This design was run with a modified .lib file in place of the original IHP SG13G2 PDK's. Gate delays, capacitances and power were changed (see the excerpt below), so these are not the results of the original IHP SG13G2. The PDK's .lef, .gds and wire RC files are unchanged.

--- src/rtl/rr_arb8_pkg.sv ---
// rr_arb8_pkg: shared definitions for the 8-way round-robin arbiter.
//   ARB_N / ARB_IDX_W : requester count and index width
//   arb_state_e       : arbiter FSM state encoding
//   rr_pick()         : rotating-priority first-one finder
package rr_arb8_pkg;

   localparam int ARB_N     = 8;
   localparam int ARB_IDX_W = 3;

   typedef enum logic {
      ST_IDLE  = 1'b0,
      ST_GRANT = 1'b1
   } arb_state_e;

   // Returns the first set request scanning ptr, ptr+1, ... mod 8.
   // Scanning from the far end down lets the closest hit overwrite the rest.
   // Result is only meaningful when req != 0.
   function automatic logic [ARB_IDX_W-1:0] rr_pick(input logic [ARB_N-1:0]     req,
                                                   input logic [ARB_IDX_W-1:0] ptr);
      logic [ARB_IDX_W-1:0] win;
      logic [ARB_IDX_W-1:0] k;
      win = ptr;
      for (int i = ARB_N - 1; i >= 0; i--) begin
         k = ptr + ARB_IDX_W'(i);
         if (req[k]) win = k;
      end
      return win;
   endfunction

endpackage

--- src/rtl/rr_arb8_dc3_8.sv ---
// dc3_8: 3-to-8 one-hot decoder with enable.
//   a   : select index
//   ena : when low, all outputs are zero
//   d   : one-hot output, d[a] set when ena=1
module dc3_8 (
   input  logic [2:0] a,
   input  logic       ena,
   output logic [7:0] d
);

   always_comb begin
      d = '0;
      if (ena) d[a] = 1'b1;
   end

endmodule

--- src/rtl/rr_arb8.sv ---
// rr_arb8: round-robin arbiter sharing one resource among 8 requesters.
// A winner is picked from IDLE with rotating priority, holds the grant until
// done, request drop, ena low or MAX_HOLD cycles, then priority rotates past it.
//   clk      : clock, rising edge
//   rst_n    : synchronous active-low reset
//   ena      : arbiter enable; low releases any grant
//   req      : request vector, bit i = requester i
//   done     : release strobe from the current owner
//   gnt      : one-hot grant
//   gnt_idx  : index of the current owner (valid with gnt_vld)
//   gnt_vld  : a grant is active
//   timeout  : one-cycle pulse, grant revoked by MAX_HOLD
//
// state    | meaning
// ST_IDLE  | no owner; arbitrates when ena=1 and req!=0
// ST_GRANT | owner gnt_idx holds the resource, hold counter running
module rr_arb8
   import rr_arb8_pkg::*;
#(
   parameter  int MAX_HOLD = 16,
   localparam int HOLD_W   = $clog2(MAX_HOLD)
) (
   input  logic                 clk,
   input  logic                 rst_n,
   input  logic                 ena,
   input  logic [ARB_N-1:0]     req,
   input  logic                 done,
   output logic [ARB_N-1:0]     gnt,
   output logic [ARB_IDX_W-1:0] gnt_idx,
   output logic                 gnt_vld,
   output logic                 timeout
);

   localparam logic [HOLD_W-1:0] HOLD_LAST = HOLD_W'(MAX_HOLD - 1);

   arb_state_e           state_q;
   logic [ARB_IDX_W-1:0] ptr_q;
   logic [ARB_IDX_W-1:0] idx_q;
   logic [HOLD_W-1:0]    hold_q;
   logic                 timeout_q;
   logic [ARB_IDX_W-1:0] win_d;

   assign win_d = rr_pick(req, ptr_q);

   always_ff @(posedge clk) begin
      if (!rst_n) begin
         state_q   <= ST_IDLE;
         ptr_q     <= '0;
         idx_q     <= '0;
         hold_q    <= '0;
         timeout_q <= 1'b0;
      end else begin
         timeout_q <= 1'b0;
         case (state_q)
            ST_IDLE: begin
               if (ena && (req != '0)) begin
                  state_q <= ST_GRANT;
                  idx_q   <= win_d;
                  hold_q  <= '0;
               end
            end
            ST_GRANT: begin
               hold_q <= hold_q + HOLD_W'(1);
               // Release priority: enable loss keeps ptr so the same owner
               // can win again; done beats a coincident timeout.
               if (!ena) begin
                  state_q <= ST_IDLE;
               end else if (done || !req[idx_q]) begin
                  state_q <= ST_IDLE;
                  ptr_q   <= idx_q + ARB_IDX_W'(1);
               end else if (hold_q == HOLD_LAST) begin
                  state_q   <= ST_IDLE;
                  ptr_q     <= idx_q + ARB_IDX_W'(1);
                  timeout_q <= 1'b1;
               end
            end
         endcase
      end
   end

   assign gnt_vld = (state_q == ST_GRANT);
   assign gnt_idx = idx_q;
   assign timeout = timeout_q;

   dc3_8 u_dec (
      .a   (idx_q),
      .ena (gnt_vld),
      .d   (gnt)
   );

endmodule
--- config.mk ---
export PLATFORM = ihp-sg13g2
export DESIGN_NAME = rr_arb8
export DESIGN_NICKNAME = d
export VERILOG_FILES = /design/src/rtl/rr_arb8_pkg.sv /design/src/rtl/rr_arb8_dc3_8.sv /design/src/rtl/rr_arb8.sv
export SDC_FILE = /design/constraint.sdc
export NUM_CORES = 1
export LEC_CHECK = 0
export BUFFER_PORTS_ARGS = -buffer_cell sg13g2_buf_2
export CORE_AREA = 20 20 101 96
export CTS_CLUSTER_DIAMETER = 80
export DETAILED_ROUTE_END_ITERATION = 8
export DIE_AREA = 0 0 121 116
export LIB_FILES = /design/modified/sg13g2_stdcell_typ_1p20V_25C.lib
export PLACE_DENSITY = 0.72
export SLEW_MARGIN = 20
export SYNTH_ARGS = -nofsm -noshare
export SYNTH_HDL_FRONTEND = slang
export SYNTH_SLANG_ARGS = --single-unit
--- constraint.sdc ---
create_clock -name clk -period 1.05 [get_ports clk]
set_input_delay 0.1575 -clock clk [delete_from_list [all_inputs] [get_ports clk]]
set_output_delay 0.1575 -clock clk [all_outputs]
set_load 0.02 [all_outputs]
--- ihp-sg13g2_excerpts/config.mk ---
# From ihp-sg13g2/config.mk (excerpt)
# A value set with ?= is a default, which the design's own settings replace.
export DONT_USE_CELLS += \
sg13g2_lgcp_1 \
sg13g2_sighold \
sg13g2_slgcp_1 \
sg13g2_dfrbp_2
export IO_PLACER_V ?= Metal2
export IO_PLACER_H ?= Metal3
export CORE_MARGIN ?= 17.5
export PLACE_DENSITY ?= 0.65
export MIN_ROUTING_LAYER    ?= Metal2
export MAX_ROUTING_LAYER    ?= Metal5
--- ihp-sg13g2_excerpts/tech.lef ---
# From ihp-sg13g2/lef/sg13g2_tech.lef (excerpt)
LAYER Metal1
  TYPE ROUTING ;
  DIRECTION HORIZONTAL ;
  PITCH 0.42 ;
  WIDTH 0.16 ;
END Metal1
LAYER Metal2
  TYPE ROUTING ;
  DIRECTION VERTICAL ;
  PITCH 0.48 ;
  WIDTH 0.20 ;
END Metal2
LAYER Metal3
  TYPE ROUTING ;
  DIRECTION HORIZONTAL ;
  PITCH 0.42 ;
  WIDTH 0.20 ;
END Metal3
LAYER Metal4
  TYPE ROUTING ;
  DIRECTION VERTICAL ;
  PITCH 0.48 ;
  WIDTH 0.20 ;
END Metal4
LAYER Metal5
  TYPE ROUTING ;
  DIRECTION HORIZONTAL ;
  PITCH 0.42 ;
  WIDTH 0.20 ;
END Metal5
# From ihp-sg13g2/lef/sg13g2_stdcell.lef (excerpt)
SITE CoreSite
  CLASS CORE ;
  SIZE 0.48 BY 3.78 ;
END CoreSite
--- ihp-sg13g2_excerpts/setRC.tcl ---
# From ihp-sg13g2/setRC.tcl (excerpt)
# kohm/um and pF/um, for estimates until the routed wires are extracted.
set_layer_rc -layer Metal2 -resistance 2.53519E-03 -capacitance 1.69121E-04
set_layer_rc -layer Metal3 -resistance 1.54329E-03 -capacitance 1.82832E-04
set_layer_rc -layer Metal4 -resistance 6.31424E-04 -capacitance 1.66454E-04
set_layer_rc -layer Metal5 -resistance 6.84051E-04 -capacitance 8.57431E-05
set_wire_rc -signal -resistance 2.07259E-03 -capacitance 1.73072E-04
set_wire_rc -clock -resistance 2.48603E-03 -capacitance 1.44812E-04
--- ihp-sg13g2_excerpts/modified/cells.lib ---
/* modified .lib (not the original values) */
/* Excerpt of the modified library that the flow read. It holds, for a selection of cell families,
   the type with the most instances after synthesis of run 1. Some cells of the worst setup path
   after layout of run 1 are included. Delay tables are given for some arcs of that path, cut to the
   rows and columns near its slews and loads. Of an arc's conditions, only those that set its delay
   on the path are kept. Further tables are examples, with their first few index points only.
   Everything else is left out. */
/* /design/modified/sg13g2_stdcell_typ_1p20V_25C.lib (modified) */
library (sg13g2_stdcell_typ_1p20V_25C) {
  delay_model : table_lookup;
  capacitive_load_unit (1,pf);
  leakage_power_unit : "1pW";
  time_unit : "1ns";
  voltage_unit : "1V";
  nom_voltage : 1.2;
  power_lut_template (POWER_7x7ds1) {
    variable_1 : input_transition_time;
    variable_2 : total_output_net_capacitance;
  }
  lu_table_template (TIMING_DELAY_7x7ds1) {
    variable_1 : input_net_transition;
    variable_2 : total_output_net_capacitance;
  }
  power_lut_template (passive_POWER_7x1ds1) {
    variable_1 : input_transition_time;
  }
  cell (sg13g2_a21oi_1) {
    area : 9.072;
    cell_leakage_power : 133.938;
    pin (Y) {
      direction : "output";
      function : "!((A1*A2)+B1)";
      timing () {
        related_pin : "B1";
        timing_sense : negative_unate;
        timing_type : combinational;
        when : "(A1 * !A2)";
        cell_rise (TIMING_DELAY_7x7ds1) {
          index_1 ("0.0186, 0.0966, 0.174");
          index_2 ("0.001, 0.0234");
          values ( \
            "0.0323038, 0.129854", \
            "0.0521762, 0.155577", \
            "0.0642858, 0.180108" \
          );
        }
      }
      internal_power () {
        related_pin : "B1";
        rise_power (POWER_7x7ds1) {
          index_1 ("0.0186, 0.0966, 0.174");
          index_2 ("0.001, 0.0234");
          values ( \
            "0.00293236, 0.00351742", \
            "0.00285463, 0.00319201", \
            "0.00305599, 0.00309192" \
          );
        }
      }
    }
    pin (A1) {
      direction : "input";
      capacitance : 0.00319476;
    }
    pin (A2) {
      direction : "input";
      capacitance : 0.00323246;
    }
    pin (B1) {
      direction : "input";
      capacitance : 0.00305099;
    }
  }
  cell (sg13g2_and2_1) {
    area : 9.072;
    cell_leakage_power : 173.389;
    pin (X) {
      direction : "output";
      function : "(A*B)";
      timing () {
        related_pin : "A";
        timing_sense : positive_unate;
        timing_type : combinational;
        cell_rise (TIMING_DELAY_7x7ds1) {
          index_1 ("0.0186, 0.0966");
          index_2 ("0.001, 0.0234, 0.039");
          values ( \
            "0.0417674, 0.0851017, 0.112635", \
            "0.0620469, 0.105994, 0.133479" \
          );
        }
      }
    }
    pin (A) {
      direction : "input";
      capacitance : 0.00289852;
    }
    pin (B) {
      direction : "input";
      capacitance : 0.00289118;
    }
  }
  cell (sg13g2_buf_1) {
    area : 7.2576;
    cell_leakage_power : 180.92;
    pin (X) {
      direction : "output";
      function : "A";
    }
    pin (A) {
      direction : "input";
      capacitance : 0.00196915;
    }
  }
  cell (sg13g2_buf_4) {
    area : 14.5152;
    pin (X) {
      direction : "output";
      function : "A";
      timing () {
        related_pin : "A";
        timing_sense : positive_unate;
        timing_type : combinational;
        cell_rise (TIMING_DELAY_7x7ds1) {
          index_1 ("0.0186, 0.0966");
          index_2 ("0.001, 0.0936, 0.156");
          values ( \
            "0.0609419, 0.125966, 0.163825", \
            "0.0968033, 0.162844, 0.200506" \
          );
        }
      }
    }
    pin (A) {
      direction : "input";
      capacitance : 0.00322087;
    }
  }
  cell (sg13g2_dfrbpq_1) {
    area : 48.9888;
    cell_leakage_power : 592.199;
    pin (Q) {
      direction : "output";
      function : "IQ";
    }
    pin (CLK) {
      direction : "input";
      capacitance : 0.00321283;
      internal_power () {
        rise_power (passive_POWER_7x1ds1) {
          index_1 ("0.0186, 0.0966");
          values ( \
            "0.0162388, 0.0156709" \
          );
        }
      }
    }
    pin (D) {
      direction : "input";
      capacitance : 0.00164676;
    }
    pin (RESET_B) {
      direction : "input";
      capacitance : 0.00590053;
    }
    ff (IQ,IQN) {
      clear : "RESET_B'";
      clocked_on : "CLK";
      next_state : "D";
    }
  }
  cell (sg13g2_dfrbpq_2) {
    area : 50.8032;
    pin (Q) {
      direction : "output";
      function : "IQ";
      timing () {
        related_pin : "CLK";
        timing_sense : non_unate;
        timing_type : rising_edge;
        cell_rise (TIMING_DELAY_7x7ds1) {
          index_1 ("0.0186, 0.0966");
          index_2 ("0.001, 0.0468");
          values ( \
            "0.112211, 0.160294", \
            "0.137369, 0.185446" \
          );
        }
      }
    }
    pin (CLK) {
      direction : "input";
      capacitance : 0.00322371;
    }
    pin (D) {
      direction : "input";
      capacitance : 0.001651;
    }
    pin (RESET_B) {
      direction : "input";
      capacitance : 0.00595164;
    }
    ff (IQ,IQN) {
      clear : "RESET_B'";
      clocked_on : "CLK";
      next_state : "D";
    }
  }
  cell (sg13g2_inv_1) {
    area : 5.4432;
    cell_leakage_power : 72.4537;
    pin (Y) {
      direction : "output";
      function : "!(A)";
      timing () {
        related_pin : "A";
        timing_sense : negative_unate;
        timing_type : combinational;
        cell_rise (TIMING_DELAY_7x7ds1) {
          index_1 ("0.0186, 0.0966, 0.174");
          index_2 ("0.001, 0.0234");
          values ( \
            "0.0187139, 0.0772562", \
            "0.0362484, 0.115915", \
            "0.045008, 0.146537" \
          );
        }
      }
    }
    pin (A) {
      direction : "input";
      capacitance : 0.0029248;
    }
  }
  cell (sg13g2_mux2_1) {
    area : 18.144;
    cell_leakage_power : 546.873;
    pin (X) {
      direction : "output";
      function : "(!S*A0)+(S*A1)";
      internal_power () {
        related_pin : "S";
        rise_power (POWER_7x7ds1) {
          index_1 ("0.0186, 0.0966");
          index_2 ("0.001, 0.0234, 0.039");
          values ( \
            "0.0122536, 0.0127674, 0.0128046", \
            "0.0121303, 0.0126181, 0.0126969" \
          );
        }
      }
    }
    pin (A0) {
      direction : "input";
      capacitance : 0.00333666;
    }
    pin (A1) {
      direction : "input";
      capacitance : 0.00346153;
    }
    pin (S) {
      direction : "input";
      capacitance : 0.00606037;
    }
  }
  cell (sg13g2_mux4_1) {
    area : 38.1024;
    pin (X) {
      direction : "output";
      function : "(A0*(!S0*!S1))+(A1*(S0*!S1))+(A2*(!S0*S1))+(A3*(S0*S1))";
      timing () {
        related_pin : "A3";
        timing_sense : positive_unate;
        timing_type : combinational;
        cell_fall (TIMING_DELAY_7x7ds1) {
          index_1 ("0.0186, 0.0966");
          index_2 ("0.001, 0.0234");
          values ( \
            "0.149332, 0.219754", \
            "0.175938, 0.246238" \
          );
        }
      }
    }
    pin (A0) {
      direction : "input";
      capacitance : 0.00333888;
    }
    pin (A1) {
      direction : "input";
      capacitance : 0.00331169;
    }
    pin (A2) {
      direction : "input";
      capacitance : 0.00333726;
    }
    pin (A3) {
      direction : "input";
      capacitance : 0.00341137;
    }
    pin (S0) {
      direction : "input";
      capacitance : 0.00989854;
    }
    pin (S1) {
      direction : "input";
      capacitance : 0.00602166;
    }
  }
  cell (sg13g2_nand2_1) {
    area : 7.2576;
    cell_leakage_power : 170.616;
    pin (Y) {
      direction : "output";
      function : "!(A*B)";
      timing () {
        related_pin : "A";
        timing_sense : negative_unate;
        timing_type : combinational;
        cell_rise (TIMING_DELAY_7x7ds1) {
          index_1 ("0.0186, 0.0966, 0.174");
          index_2 ("0.001, 0.0234");
          values ( \
            "0.016357, 0.0625394", \
            "0.031468, 0.0932494", \
            "0.0390091, 0.117582" \
          );
        }
      }
    }
    pin (A) {
      direction : "input";
      capacitance : 0.00308795;
    }
    pin (B) {
      direction : "input";
      capacitance : 0.00318659;
    }
  }
  cell (sg13g2_nor2_1) {
    area : 7.2576;
    cell_leakage_power : 134.336;
    pin (Y) {
      direction : "output";
      function : "!(A+B)";
      timing () {
        related_pin : "A";
        timing_sense : negative_unate;
        timing_type : combinational;
        cell_rise (TIMING_DELAY_7x7ds1) {
          index_1 ("0.0186, 0.0966");
          index_2 ("0.001, 0.0234, 0.039");
          values ( \
            "0.0318804, 0.131417, 0.199649", \
            "0.0498641, 0.15507, 0.223532" \
          );
        }
      }
    }
    pin (A) {
      direction : "input";
      capacitance : 0.00334475;
    }
    pin (B) {
      direction : "input";
      capacitance : 0.00321097;
    }
  }
  cell (sg13g2_o21ai_1) {
    area : 9.072;
    cell_leakage_power : 288.739;
    pin (Y) {
      direction : "output";
      function : "!((A1+A2)*B1)";
      timing () {
        related_pin : "A2";
        timing_sense : negative_unate;
        timing_type : combinational;
        cell_rise (TIMING_DELAY_7x7ds1) {
          index_1 ("0.0186, 0.0966");
          index_2 ("0.001, 0.0234");
          values ( \
            "0.0485416, 0.179582", \
            "0.0729548, 0.209153" \
          );
        }
      }
    }
    pin (A1) {
      direction : "input";
      capacitance : 0.00310183;
    }
    pin (A2) {
      direction : "input";
      capacitance : 0.00307335;
    }
    pin (B1) {
      direction : "input";
      capacitance : 0.00295286;
    }
  }
  cell (sg13g2_or2_1) {
    area : 9.072;
    cell_leakage_power : 258.514;
    pin (X) {
      direction : "output";
      function : "(A+B)";
      timing () {
        related_pin : "A";
        timing_sense : positive_unate;
        timing_type : combinational;
        cell_rise (TIMING_DELAY_7x7ds1) {
          index_1 ("0.0186, 0.0966");
          index_2 ("0.001, 0.0234, 0.039");
          values ( \
            "0.0467844, 0.101543, 0.137592", \
            "0.0776302, 0.132823, 0.168917" \
          );
        }
      }
    }
    pin (A) {
      direction : "input";
      capacitance : 0.00283906;
    }
    pin (B) {
      direction : "input";
      capacitance : 0.00264169;
    }
  }
  cell (sg13g2_tiehi) {
    area : 7.2576;
    cell_leakage_power : 135.294;
    pin (L_HI) {
      direction : "output";
      function : "1";
    }
  }
  cell (sg13g2_xnor2_1) {
    area : 14.5152;
    cell_leakage_power : 235.668;
    pin (Y) {
      direction : "output";
      function : "!(A^B)";
      timing () {
        related_pin : "A";
        timing_sense : non_unate;
        timing_type : combinational;
        cell_rise (TIMING_DELAY_7x7ds1) {
          index_1 ("0.0186, 0.0966, 0.174");
          index_2 ("0.001, 0.0234");
          values ( \
            "0.0473246, 0.162181", \
            "0.0712859, 0.190167", \
            "0.0861711, 0.214339" \
          );
        }
      }
    }
    pin (A) {
      direction : "input";
      capacitance : 0.00612775;
    }
    pin (B) {
      direction : "input";
      capacitance : 0.00554626;
    }
  }
}
The following results are with the modified .lib, not the original.
[Word level (Yosys, flattened, before mapping)]
Index checks and enable logic that the tools add are counted.
Operators by class
  add/sub/neg operators: 9
  $lt $le $gt $ge: 10
  equality and inequality tests: 2
  muxes and demuxes: 39
  bitwise logic cells: 3
  reduce and logical (&&, ||, !) cells: 9
Operators by type and width (count)
  $lt 3x4->1 const B: 9
  $mux 3: 10
  $bmux 1 s3: 9
  $mux 1: 15
  $add 3x3->3 const B: 4
  $mux 8: 1
  $pmux 4 s2: 1
  $reduce_bool 8->1: 1
  $add 3x1->3 const B: 2
  $add 3x2->3 const B: 2
  $add 4x1->4 const B: 1
  $eq 4x4->1 const B: 1
  $mux 4: 1
  $reduce_or 4->1: 1
  $demux 1 s3: 1
  $ge 3x1->1 const B: 1
  $not 1->1: 3
  $reduce_and 3->1: 1
  $logic_and 1x1->1: 2
  $ne 2x2->1 const B: 1
  $pmux 1 s2: 1
  $reduce_and 2->1: 1
  $reduce_bool 2->1: 1
  $logic_not 1->1: 1
  $logic_or 1x1->1: 1
Storage, ports and cells
  register bits: 12
  output and inout port bits: 13
  logic and storage cells: 77

[Longest topological paths before layout]
Gate-level depths: netlist of run 1.
  depth in word-level cells: 11
  gate-level depth with buffers: 10

[By module]
From an unflattened synthesis of run 1, not the netlist that was laid out.
Unflattened totals
  cell total of the unflattened synthesis: 210
  area total of the unflattened synthesis: 2919.3 µm²
By module, submodules not included
  rr_arb8: times used 1, cells each 197, area each 2799.5 µm², seq. area each 587.9 µm²
  dc3_8: times used 1, cells each 13, area each 119.8 µm², seq. area each 0.0 µm²

[Worst setup path after synthesis of run 1]
OpenSTA, ideal clock, no wires.
  kind: register to register
  from: reg ptr_q[2]
  to: reg idx_q[0] (netlist: gnt_idx[0])
  library setup time: 77 ps
  arrival: 903 ps
  required time: 973 ps
  slack: 70 ps
  cell stages (with the launch flop): 9
  period minus slack after synthesis: 980 ps
  cell sequence: dfrbpq_1 > buf_16 > mux2_1 > mux2_1 > nor4_2 > nor3_1 > a221oi_1 > mux2_1 > nand2_1
Between the ends
  longest elaborated chain between the ends: 11
  elaborated cells on any way between the ends: 31
  those cells by class: 7 x add/sub; 24 x mux
Ends and longest elaborated chain
  start: declaration: RTL line rr_arb8.sv:37  | logic [ARB_IDX_W-1:0] ptr_q;
  start signal: assignment: RTL line rr_arb8.sv:70  | ptr_q <= idx_q + ARB_IDX_W'(1);
  start signal: assignment: RTL line rr_arb8.sv:73  | ptr_q <= idx_q + ARB_IDX_W'(1);
  $add 3x3->3: RTL line rr_arb8_pkg.sv:24  | k = ptr + ARB_IDX_W'(i);
  $bmux 1 s3: RTL line rr_arb8_pkg.sv:25  | if (req[k]) win = k;
  $mux 1 (not written as such): RTL line rr_arb8_pkg.sv:25
  $mux 3 (7 in series): RTL line rr_arb8_pkg.sv:25
  $mux 3 *: RTL line rr_arb8_pkg.sv:25
  end signal: assignment: RTL line rr_arb8.sv:58  | idx_q <= win_d;
  end: declaration: RTL line rr_arb8.sv:38  | logic [ARB_IDX_W-1:0] idx_q;
Every way passes the cells marked *; elsewhere a longest branch is shown, timed or not. The select of a mux whose other input is x is not followed.
A chain may end at the register's enable or synchronous reset.

[Final worst setup path of run 1]
  from: reg ptr_q[2]
  to: reg idx_q[1] (netlist: gnt_idx[1])
The elaborated chain is that of the path after synthesis.

[Use of the excerpt's cells after synthesis of run 1]
Cells by type
  a21oi_1: count 25, area of all instances 226.8 µm²
  mux2_1: count 23, area of all instances 417.3 µm²
  nor2_1: count 17, area of all instances 123.4 µm²
  o21ai_1: count 16, area of all instances 145.2 µm²
  nand2_1: count 16, area of all instances 116.1 µm²
  dfrbpq_1: count 12, area of all instances 587.9 µm²
  inv_1: count 12, area of all instances 65.3 µm²
  mux4_1: count 7, area of all instances 266.7 µm²
  buf_1: count 7, area of all instances 50.8 µm²
  and2_1: count 5, area of all instances 45.4 µm²
  buf_4: count 3, area of all instances 43.5 µm²
  xnor2_1: count 2, area of all instances 29.0 µm²
  or2_1: count 2, area of all instances 18.1 µm²
  tiehi: count 1, area of all instances 7.3 µm²
  other types (18): count 58, area of all instances 720.2 µm²
  all cells: count 206, area of all instances 2863.0 µm²

[Slew, load and delay along the final worst setup path of run 1]
With extracted wires. A load is pins plus wire; the timer also models wire resistance, so a delay can differ from the table's value at that load.
Launch
  kind: register to register
  launch clock arrival: 0.1527 ns
Arcs
  dfrbpq_2: timing arc CLK to Q, edges rise to rise, input wire delay 0.0000 ns, slew at the input 0.0476 ns, load 0.0242 pF, cell delay 0.1458 ns
  buf_4: timing arc A to X, edges rise to rise, input wire delay 0.0002 ns, slew at the input 0.0407 ns, load 0.0340 pF, cell delay 0.0941 ns
  mux2_1: timing arc S to X, edges rise to fall, input wire delay 0.0007 ns, slew at the input 0.0426 ns, load 0.0130 pF, cell delay 0.1602 ns
  mux4_1: timing arc A3 to X, edges fall to fall, input wire delay 0.0001 ns, slew at the input 0.0550 ns, load 0.0062 pF, cell delay 0.1779 ns
  a21oi_1: timing arc B1 to Y, edges fall to rise, input wire delay 0.0001 ns, slew at the input 0.0405 ns, load 0.0038 pF, cell delay 0.0504 ns
  a221oi_1: timing arc A1 to Y, edges rise to fall, input wire delay 0.0000 ns, slew at the input 0.0442 ns, load 0.0061 pF, cell delay 0.0630 ns
  o21ai_1: timing arc A2 to Y, edges fall to rise, input wire delay 0.0001 ns, slew at the input 0.0612 ns, load 0.0075 pF, cell delay 0.1008 ns
  mux2_1: timing arc S to X, edges rise to fall, input wire delay 0.0000 ns, slew at the input 0.0918 ns, load 0.0037 pF, cell delay 0.1547 ns
  nand2_1: timing arc A to Y, edges fall to rise, input wire delay 0.0000 ns, slew at the input 0.0324 ns, load 0.0020 pF, cell delay 0.0211 ns
End of the path
  arrival: 1.1221 ns
  required time: 1.1227 ns
  slack: 0.0006 ns

The following results are with the modified .lib, not the original.
==> flow_metrics.env, run 1 <==
export IMPL_insertion_delay_ns=0.15
export IMPL_fill_cells=344
export IMPL_syn_inst=206
export IMPL_period_share_pct=99.9
export IMPL_cp_max_fo=5
export IMPL_relSlewSlack_pct=93.8
export IMPL_clock_skew_final_ns=0.00663
export IMPL_finalSetupViolations=0
export IMPL_die_h_um=116
export IMPL_synth_compound_area_share_pct=17.6
export IMPL_grt_pass1_wl_um=9630
export IMPL_synth_xor_area_share_pct=1.01
export IMPL_clockBufferDepth=2
export IMPL_cts_root_buffer="buf_4"
export IMPL_ys_seq_area_share_pct=20.5
export IMPL_layoutNonFillerInstCount=262
export IMPL_fmaxAchievable_ghz=0.953
export IMPL_drc_errors=0
export IMPL_cts_hold_buf=0
export IMPL_fin_nets=276
export IMPL_layout_drive_gt1_share_pct=16.0
export IMPL_hold_path_class="input pin to flip-flop"
export IMPL_endpoint="gnt_idx[1]"
export IMPL_rsz0062_at_grt="yes"
export IMPL_insertedDiodeCount=0
export IMPL_reg2reg_depth=8
export IMPL_holdWs_ns=0.148
export IMPL_die_width_um=121
export IMPL_timing_final_crit_period_ns=1.05
export IMPL_cts_sinks=12
export IMPL_cts_tree="done"
export IMPL_rrSetupSlack_ns=0.0006
export IMPL_synth_comb_area_leader="multiplexers"
export IMPL_die_area_mm2=0.0140
export IMPL_irDropWorstVdd_v=0.00421
export IMPL_drv_fanout=0
export IMPL_status="finished, final reports clean"
export IMPL_synth_ff_type="dfrbpq_1"
export IMPL_r2r_start="ptr_q[2]"
export IMPL_hpwl_um=4830
export IMPL_vias=1584
export IMPL_track_usage_pct=5.86
export IMPL_regToRegEndpoint="gnt_idx[1]"
export IMPL_worst_slack_ns=0.000637
export IMPL_crit_start="ptr_q[2]"
export IMPL_dp_cells=258
export IMPL_antenna_found_initial=0
export IMPL_routed_wl_um=5900
export IMPL_portBuffers=24
export IMPL_syn_avg_cell_area_um2=13.9
export IMPL_core_area_mm2=0.00579
export IMPL_gp_routability_congestion=0.492
export IMPL_start_util_pct=49.4
export IMPL_cp_required_ns=1.12
export IMPL_first_pass_iters=4
export IMPL_nWellTaps=0
export IMPL_synth_seq_cells=12
export IMPL_arrival_ns=1.12
export IMPL_area_growth_pct=12.5
export IMPL_vias_per_cell=6.05
export IMPL_rows=19
export IMPL_drt_iter0_markers=59
export IMPL_finalSetupTns_ns=0
export IMPL_cts_buffers=3
export IMPL_h_tree_depth=1
export IMPL_place_ws_ns=-0.00738
export IMPL_ant_nets=0
export IMPL_io_pins=25
export IMPL_syn_area_mm2=0.00286
export IMPL_crit_type="flip-flop to flip-flop"
export IMPL_critPathCaptureType="flip-flop"
export IMPL_synthMuxAreaShare_pct=23.9
export IMPL_overflow=0
export IMPL_ys_types=32
export IMPL_synth_warnings=1
export IMPL_cap_violations=0
export IMPL_synthSimpleGateAreaFrac_pct=23.1
export IMPL_maxSlewViolCount=0
export IMPL_routedWlPerCell_um=22.5
export IMPL_power_density_mw_per_mm2=477
export IMPL_grt_pass1_vias=1594
export IMPL_hold_violations=0
export IMPL_start_kind="flip-flop"
export IMPL_power_static_leakage_nw=379
export IMPL_tightest_slew_ns=0.154
export IMPL_clkTransAtPathRegs_ns=0.05
export IMPL_grt_max_degree=9
[critical path: stages, from the launching register on]
cell,delay [ns]
dfrbpq_2,0.15
buf_4,0.09
mux2_1,0.16
mux4_1,0.18
a21oi_1,0.05
a221oi_1,0.06
o21ai_1,0.10
mux2_1,0.15
nand2_1,0.02
[state kept, by name, summed over array words and instances (netlist names)]
name and cells:
timeout 1, gnt_vld 1, gnt_idx 3, hold_q 4
ptr_q 3
[layout by cell type (no fill, tap or decap), types with 3 or more instances in the layout]
master / instances
a21o_1: 3
a21oi_1: 24
a221oi_1: 5
and2_1: 5
buf_1: 32
buf_2: 29
buf_4: 4
dfrbpq_1: 10
inv_1: 12
mux2_1: 22
mux4_1: 7
nand2_1: 16
nand2b_1: 8
nand3_1: 9
nand3b_1: 3
nor2_1: 17
nor3_1: 5
o21ai_1: 16
tiehi: 12
[cells by family after synthesis]
group           count (synthesis)
other cells                     1
xor+xnor                        2
simple gates                   75
buf+inv                        35
flops                          12
compound gates                 51
mux                            30
[timing repair]
action | CTS | global route
setup endpoints to repair | 2 | 3
cloned | 0 | 0
resized for setup | 5 | 3
setup buffers | 0 | 1
pin swaps | 2 | 4
[layer usage]
layer	share of wire, %	wire length, µm	up-vias	track usage (%)
Metal1	-	-	844	-
Metal2	53	3130	693	14.9
Metal3	42	2500	47	9.13
Metal4	4.5	263	0	0
Metal5	0	0	-	0
[cell type report]
cell class	count	area, µm²	share of cell area (%)
clock buffers	3	43.5	1.35
inverters	14	79.8	2.48
multi-input cells	158	1890	58.5
flip-flops and latches	12	591	18.4
tie cells	12	87.1	2.70
repair buffers	63	533	16.6
[cells in the mapped netlist, types with 2 or more instances]
library cell  number  area share (%)
a21oi_1           25             7.9
mux2_1            23              15
nor2_1            17             4.3
nand2_1           16             4.1
o21ai_1           16             5.1
dfrbpq_1          12              21
inv_1             12             2.3
nand3_1            9             2.9
nand2b_1           8             2.5
buf_1              7             1.8
mux4_1             7             9.3
buf_2              6             1.9
a221oi_1           5             2.5
and2_1             5             1.6
nor3_1             5             1.6
a21o_1             3             1.3
buf_4              3             1.5
buf_8              3             2.5
nand3b_1           3             1.3
a22oi_1            2            0.76
buf_16             2             3.2
inv_2              2            0.51
nand4_1            2            0.76
nor2b_1            2            0.63
nor4_1             2            0.76
or2_1              2            0.63
xnor2_1            2             1.0
[how the worst min path moves through the flow]
stage	cells after the start	slack [ns]	startpoint	endpoint
after floorplan	2	0.20	hold_q[3]	timeout
after global placement	2	0.22	hold_q[2]	hold_q[2]
after detailed placement	2	0.22	hold_q[3]	timeout
after CTS	3	0.15	ena	timeout
after global routing	3	0.15	ena	timeout
final	3	0.15	ena	timeout
[report_power, final]
group          total, W  internal (W)  switching [W]
clock network  0.000206     0.0000900       0.000116
registers      0.000959      0.000939      0.0000193
logic          0.000371      0.000186       0.000185
[through the flow]
stage	utilization (%)	area (µm²)	power, W
final	55.6	3220	0.00154
after global routing	55.6	3220	0.00159
after CTS	55.4	3210	0.00154
after detailed placement	54.1	3140	0.00133
after global placement	54.1	3140	0.00133
after floorplan	-	2940	0.00126
Note: power is estimated with default switching activity, not from simulation.
==> run 2: changes to the inputs <==
--- a/config.mk
+++ b/config.mk
@@ -12,6 +12,7 @@
 export DIE_AREA = 0 0 121 116
 export LIB_FILES = /design/modified/sg13g2_stdcell_typ_1p20V_25C.lib
 export PLACE_DENSITY = 0.72
+export SETUP_SLACK_MARGIN = 0.05
 export SLEW_MARGIN = 20
 export SYNTH_ARGS = -nofsm -noshare
 export SYNTH_HDL_FRONTEND = slang
The following results are with the modified .lib, not the original.
==> run 2 against run 1 <==
- critical endpoint unchanged
- largest power group unchanged
- hold slack improved by 0.00057 ns
- die area did not move
- critical path depth did not move
- total power rose by 0.49%
- flip-flop and latch count did not move
==> flow_metrics.env, run 2 (same netlist as run 1, synthesis figures left out) <==
export IMPL_status="finished, final reports clean"
export IMPL_top_register="hold_q"
export IMPL_rrSetupSlack_ns=0.03
export IMPL_grt_pass1_wl_um=9650
export IMPL_crit_start="ptr_q[2]"
export IMPL_holdWs_ns=0.148
export IMPL_busiest_layer="Metal2"
export IMPL_track_usage_pct=5.88
export IMPL_fin_nets=281
export IMPL_cts_sinks=12
export IMPL_relSlewSlack_pct=94.2
export IMPL_h_tree_depth=1
export IMPL_cts_root_buffer="buf_4"
export IMPL_reg2reg_depth=8
export IMPL_clkTransAtPathRegs_ns=0.05
export IMPL_tightest_slew_ns=0.145
export IMPL_first_pass_iters=4
export IMPL_die_h_um=116
export IMPL_cp_max_fo=5
export IMPL_power_density_mw_per_mm2=469
export IMPL_drc_errors=0
export IMPL_final_cell_mix="buf_1 (37), buf_2 (27), a21oi_1 (23)"
export IMPL_gr_usage_metal2_pct=14.9
export IMPL_cap_violations=0
export IMPL_use_metal3_pct=9.18
export IMPL_r2r_start="ptr_q[2]"
export IMPL_hold_violations=0
export IMPL_cts_buffers=3
export IMPL_die_area_mm2=0.0140
export IMPL_endpoint="gnt_idx[1]"
export IMPL_layout_drive_gt1_share_pct=17.2
export IMPL_power_static_leakage_nw=371
export IMPL_totalPowerFinal_w=0.00154
export IMPL_arrival_ns=1.10
export IMPL_grt_max_degree=9
export IMPL_crit_type="flip-flop to flip-flop"
export IMPL_nWellTaps=0
export IMPL_critPathCaptureType="flip-flop"
export IMPL_finalSetupViolations=0
export IMPL_die_width_um=121
export IMPL_rsz0062_at_grt="yes"
export IMPL_area_growth_pct=14.8
export IMPL_maxSlewViolCount=0
export IMPL_core_area_mm2=0.00579
export IMPL_routedWlPerCell_um=22.3
export IMPL_gp_routability_congestion=0.492
export IMPL_insertedDiodeCount=0
export IMPL_cts_tree="done"
export IMPL_vias_per_cell=6.10
export IMPL_metal4_usage_pct=0
export IMPL_drv_fanout=0
export IMPL_place_ws_ns=-0.00738
export IMPL_clockBufferDepth=2
export IMPL_hold_path_class="input pin to flip-flop"
export IMPL_grt_pass1_vias=1605
export IMPL_io_pins=25
export IMPL_start_util_pct=49.4
export IMPL_final_common_cell="buf_1"
export IMPL_antenna_found_initial=0
export IMPL_cts_hold_buf=0
export IMPL_period_share_pct=97.5
export IMPL_portBuffers=24
export IMPL_ant_nets=0
export IMPL_start_kind="flip-flop"
export IMPL_fmaxAchievable_ghz=0.976
export IMPL_largest_reg_flops=4
export IMPL_insertion_delay_ns=0.15
export IMPL_vias=1630
export IMPL_routed_wl_um=5950
export IMPL_hpwl_um=4830
export IMPL_overflow=0
export IMPL_timing_final_crit_period_ns=1.02
export IMPL_clock_skew_final_ns=0.00637
export IMPL_worst_slack_ns=0.0259
export IMPL_irDropWorstVdd_v=0.00417
export IMPL_regToRegEndpoint="gnt_idx[1]"
export IMPL_drt_iter0_markers=98
export IMPL_rows=19
export IMPL_cp_required_ns=1.12
-- run 2: cell type report --
cell class                 instances  area (µm²)
timing repair buffer              68         590
clock buffer                       3        43.5
inverter                          14        81.6
fill                             341        2500
sequential                        12         593
tie                               12        87.1
multi-input combinational        158        1890
-- run 2: layer usage --
metal / routed length (µm) / up-vias
Metal5: 0 / -
Metal4: 291 / 0
Metal3: 2510 / 53
Metal2: 3150 / 724
Metal1: - / 853
-- run 2: timing repair --
item,CTS,global route
endpoints found under the setup margin,3,6
pin swaps,5,6
resized for setup,9,6
setup buffers,3,3
-- run 2: metrics by stage --
| step | setup TNS [ns] | std cells | area (µm²) | utilization (%) |
|---|---|---|---|---|
| floorplan | 0 | 217 | 2940 | - |
| global placement | -0.00461 | 258 | 3140 | 54.1 |
| detailed placement | -0.0106 | 258 | 3140 | 54.1 |
| CTS | 0 | 264 | 3240 | 56.0 |
| global route | -0.0659 | 267 | 3290 | 56.8 |
| finish | 0 | 267 | 3290 | 56.8 |
-- run 2: power breakdown --
part | switching [W] | internal, W | total, W
combinational | 0.000187 | 0.000191 | 0.000379
sequential | 0.0000193 | 0.000940 | 0.000959
clock | 0.000115 | 0.0000899 | 0.000205
-- run 2: critical path, cell delays in order, from the launching register on --
cell and delay [ns]:
dfrbpq_2 0.15, buf_8 0.07, mux2_1 0.15, mux4_1 0.18, a21oi_1 0.05, a221oi_1 0.06, o21ai_1 0.10, mux2_1 0.16
nand2_1 0.02
-- run 2: worst min-delay path by stage --
stage                         start         to  cells after the start
final                           ena    timeout                      3
after global routing            ena    timeout                      3
after CTS                       ena    timeout                      3
after detailed placement  hold_q[3]    timeout                      2
after global placement    hold_q[2]  hold_q[2]                      2
after floorplan           hold_q[3]    timeout                      2
==> run 3: changes to the inputs <==
--- a/config.mk
+++ b/config.mk
@@ -5,13 +5,14 @@
 export SDC_FILE = /design/constraint.sdc
 export NUM_CORES = 1
 export LEC_CHECK = 0
-export BUFFER_PORTS_ARGS = -buffer_cell sg13g2_buf_2
+export BUFFER_PORTS_ARGS = -buffer_cell sg13g2_buf_4
 export CORE_AREA = 20 20 101 96
 export CTS_CLUSTER_DIAMETER = 80
 export DETAILED_ROUTE_END_ITERATION = 8
 export DIE_AREA = 0 0 121 116
 export LIB_FILES = /design/modified/sg13g2_stdcell_typ_1p20V_25C.lib
 export PLACE_DENSITY = 0.72
+export RECOVER_POWER = 100
 export SETUP_SLACK_MARGIN = 0.05
 export SLEW_MARGIN = 20
 export SYNTH_ARGS = -nofsm -noshare
The following results are with the modified .lib, not the original.
==> run 3 against run 2 <==
- hold slack worse by 0.0066 ns
- routed wire length is 1.5% higher
- global-route usage is 0.33 points higher
- die area stayed put
- combinational power is 4% higher
- final cell count is 1.5% higher
- highest routed layer is now Metal5
==> flow_metrics.env, run 3 (same netlist as run 1, synthesis figures left out) <==
export IMPL_status="finished, final reports clean"
export IMPL_power_static_leakage_nw=359
export IMPL_utilization_pct=57.7
export IMPL_start_kind="flip-flop"
export IMPL_period_share_pct=98.8
export IMPL_start_util_pct=49.4
export IMPL_rsz0062_at_grt="yes"
export IMPL_timing_final_crit_period_ns=1.04
export IMPL_cts_sinks=12
export IMPL_metal4_length_um=262
export IMPL_cts_root_buffer="buf_4"
export IMPL_seqPwrFrac_pct=61.8
export IMPL_irDropWorstVdd_v=0.00440
export IMPL_clock_skew_final_ns=0.00546
export IMPL_crit_buf_inv=2
export IMPL_switching_power_w=0.000318
export IMPL_metal2_length_um=3070
export IMPL_area_growth_pct=16.7
export IMPL_clockBufferDepth=2
export IMPL_largest_reg_flops=4
export IMPL_critPathCaptureType="flip-flop"
export IMPL_nWellTaps=0
export IMPL_die_area_mm2=0.0140
export IMPL_max_stage_delay_ns=0.16
export IMPL_gr_usage_metal2_pct=15.3
export IMPL_top_register="hold_q"
export IMPL_fill_cells=348
export IMPL_relSlewSlack_pct=92.8
export IMPL_placed_area_mm2=0.00328
export IMPL_fmaxAchievable_ghz=0.964
export IMPL_slowest_stage="mux2_1"
export IMPL_routed_wl_um=6040
export IMPL_cts_tree="done"
export IMPL_hold_violations=0
export IMPL_arrival_ns=1.11
export IMPL_tightest_slew_ns=0.180
export IMPL_hpwl_um=4860
export IMPL_insertion_delay_ns=0.15
export IMPL_power_density_mw_per_mm2=464
export IMPL_gp_routability_congestion=0.508
export IMPL_h_tree_depth=1
export IMPL_worstPathCellList="buf_2 -> mux2_1 -> mux2_1 -> buf_1 -> mux2_1 -> a221oi_1 -> mux2_1 -> nand2_1"
export IMPL_vias_per_cell=6.04
export IMPL_switching_share_pct=20.5
export IMPL_place_ws_ns=-0.0129
export IMPL_p_clk_share_pct=12.7
export IMPL_cpMostUsedCell="mux2_1"
export IMPL_rrSetupSlack_ns=0.01
export IMPL_die_width_um=121
export IMPL_finalSetupViolations=0
export IMPL_antenna_found_initial=0
export IMPL_grt_max_degree=9
export IMPL_track_usage_pct=6.20
export IMPL_combPwrFrac_pct=25.4
export IMPL_overflow=0
export IMPL_routedWlPerCell_um=22.3
export IMPL_critPathTopFamily="multiplexers"
export IMPL_cts_buffers=3
export IMPL_ant_nets=0
export IMPL_vias=1636
export IMPL_cp_required_ns=1.12
export IMPL_busiest_layer="Metal2"
export IMPL_crit_type="flip-flop to flip-flop"
export IMPL_grt_pass1_vias=1670
export IMPL_clkTransAtPathRegs_ns=0.04
export IMPL_portBuffers=24
export IMPL_core_area_mm2=0.00579
export IMPL_die_h_um=116
export IMPL_io_pins=25
export IMPL_drc_errors=0
export IMPL_drv_fanout=0
export IMPL_fin_nets=285
export IMPL_cap_violations=0
export IMPL_metal4_usage_pct=0
export IMPL_final_common_cell="buf_1"
export IMPL_grt_pass1_wl_um=10100
export IMPL_wl_metal3_um=2670
export IMPL_rows=19
export IMPL_p_int_w=0.00123
export IMPL_insertedDiodeCount=0
export IMPL_final_cell_mix="buf_1 (47), a21oi_1 (23), mux2_1 (22)"
export IMPL_use_metal3_pct=10.0
export IMPL_layout_drive_gt1_share_pct=14.0
export IMPL_drt_iter0_markers=95
export IMPL_first_pass_iters=4
export IMPL_cp_max_fo=6
export IMPL_maxSlewViolCount=0
export IMPL_hold_path_class="input pin to flip-flop"
export IMPL_design_area_mm2=0.00334
export IMPL_worst_slack_ns=0.0122
[run 3: path summary, 6_finish.rpt]
kind | startpoint | endpoint | cells after the start
max | ptr_q[2] | gnt_idx[0] | 8
max reg2reg | ptr_q[2] | gnt_idx[0] | 8
min reg2reg | hold_q[3] | timeout | 2
min | rst_n | gnt_vld | 2
[run 3: cell type report]
| class | instances | area (µm²) | share of cell area, % |
|---|---|---|---|
| Multi-Input combinational cell | 158 | 1890 | 56.6 |
| Timing Repair Buffer | 72 | 644 | 19.3 |
| Sequential cell | 12 | 593 | 17.8 |
| Tie cell | 12 | 87.1 | 2.61 |
| Inverter | 14 | 83.5 | 2.50 |
| Clock buffer | 3 | 43.5 | 1.30 |
[run 3: stage by stage]
stage / power [W] / hold WS (ns) / std cells / setup TNS [ns]
after floorplan: 0.00126 / 0.198 / 217 / 0
after global placement: 0.00135 / 0.213 / 259 / 0
after detailed placement: 0.00135 / 0.216 / 259 / -0.0192
after CTS: 0.00156 / 0.138 / 267 / 0
after global routing: 0.00161 / 0.132 / 271 / -0.150
final: 0.00155 / 0.142 / 271 / 0
[run 3: timing repair]
action	4_1_cts	5_1_grt
endpoints found under the setup margin	3	6
pin swaps	2	3
gates cloned	0	0
hold buffers	0	0
resized for setup	9	5
setup buffers	5	4
[run 3: layer usage]
layer   part of all wire, %  up-vias
Metal1                    -      861
Metal2                   51      724
Metal3                   44       49
Metal4                  4.3        2
Metal5                 0.63        -
[run 3: power groups by stage]
stage / Combinational (W) / Sequential, W / Clock, W
6_report: 0.000394 / 0.000958 / 0.000197
5_1_grt: 0.000431 / 0.000959 / 0.000224
4_1_cts: 0.000392 / 0.000957 / 0.000206
3_5_place_dp: 0.000384 / 0.000967 / 0
3_3_place_gp: 0.000382 / 0.000966 / 0
2_1_floorplan: 0.000294 / 0.000964 / 0
[run 3: worst register-to-register path, stage delays in order, from the launching register on]
cell and delay, ns:
dfrbpq_2 0.14, buf_2 0.07, mux2_1 0.16, mux2_1 0.12, buf_1 0.07, mux2_1 0.12
a221oi_1 0.09, mux2_1 0.16, nand2_1 0.02
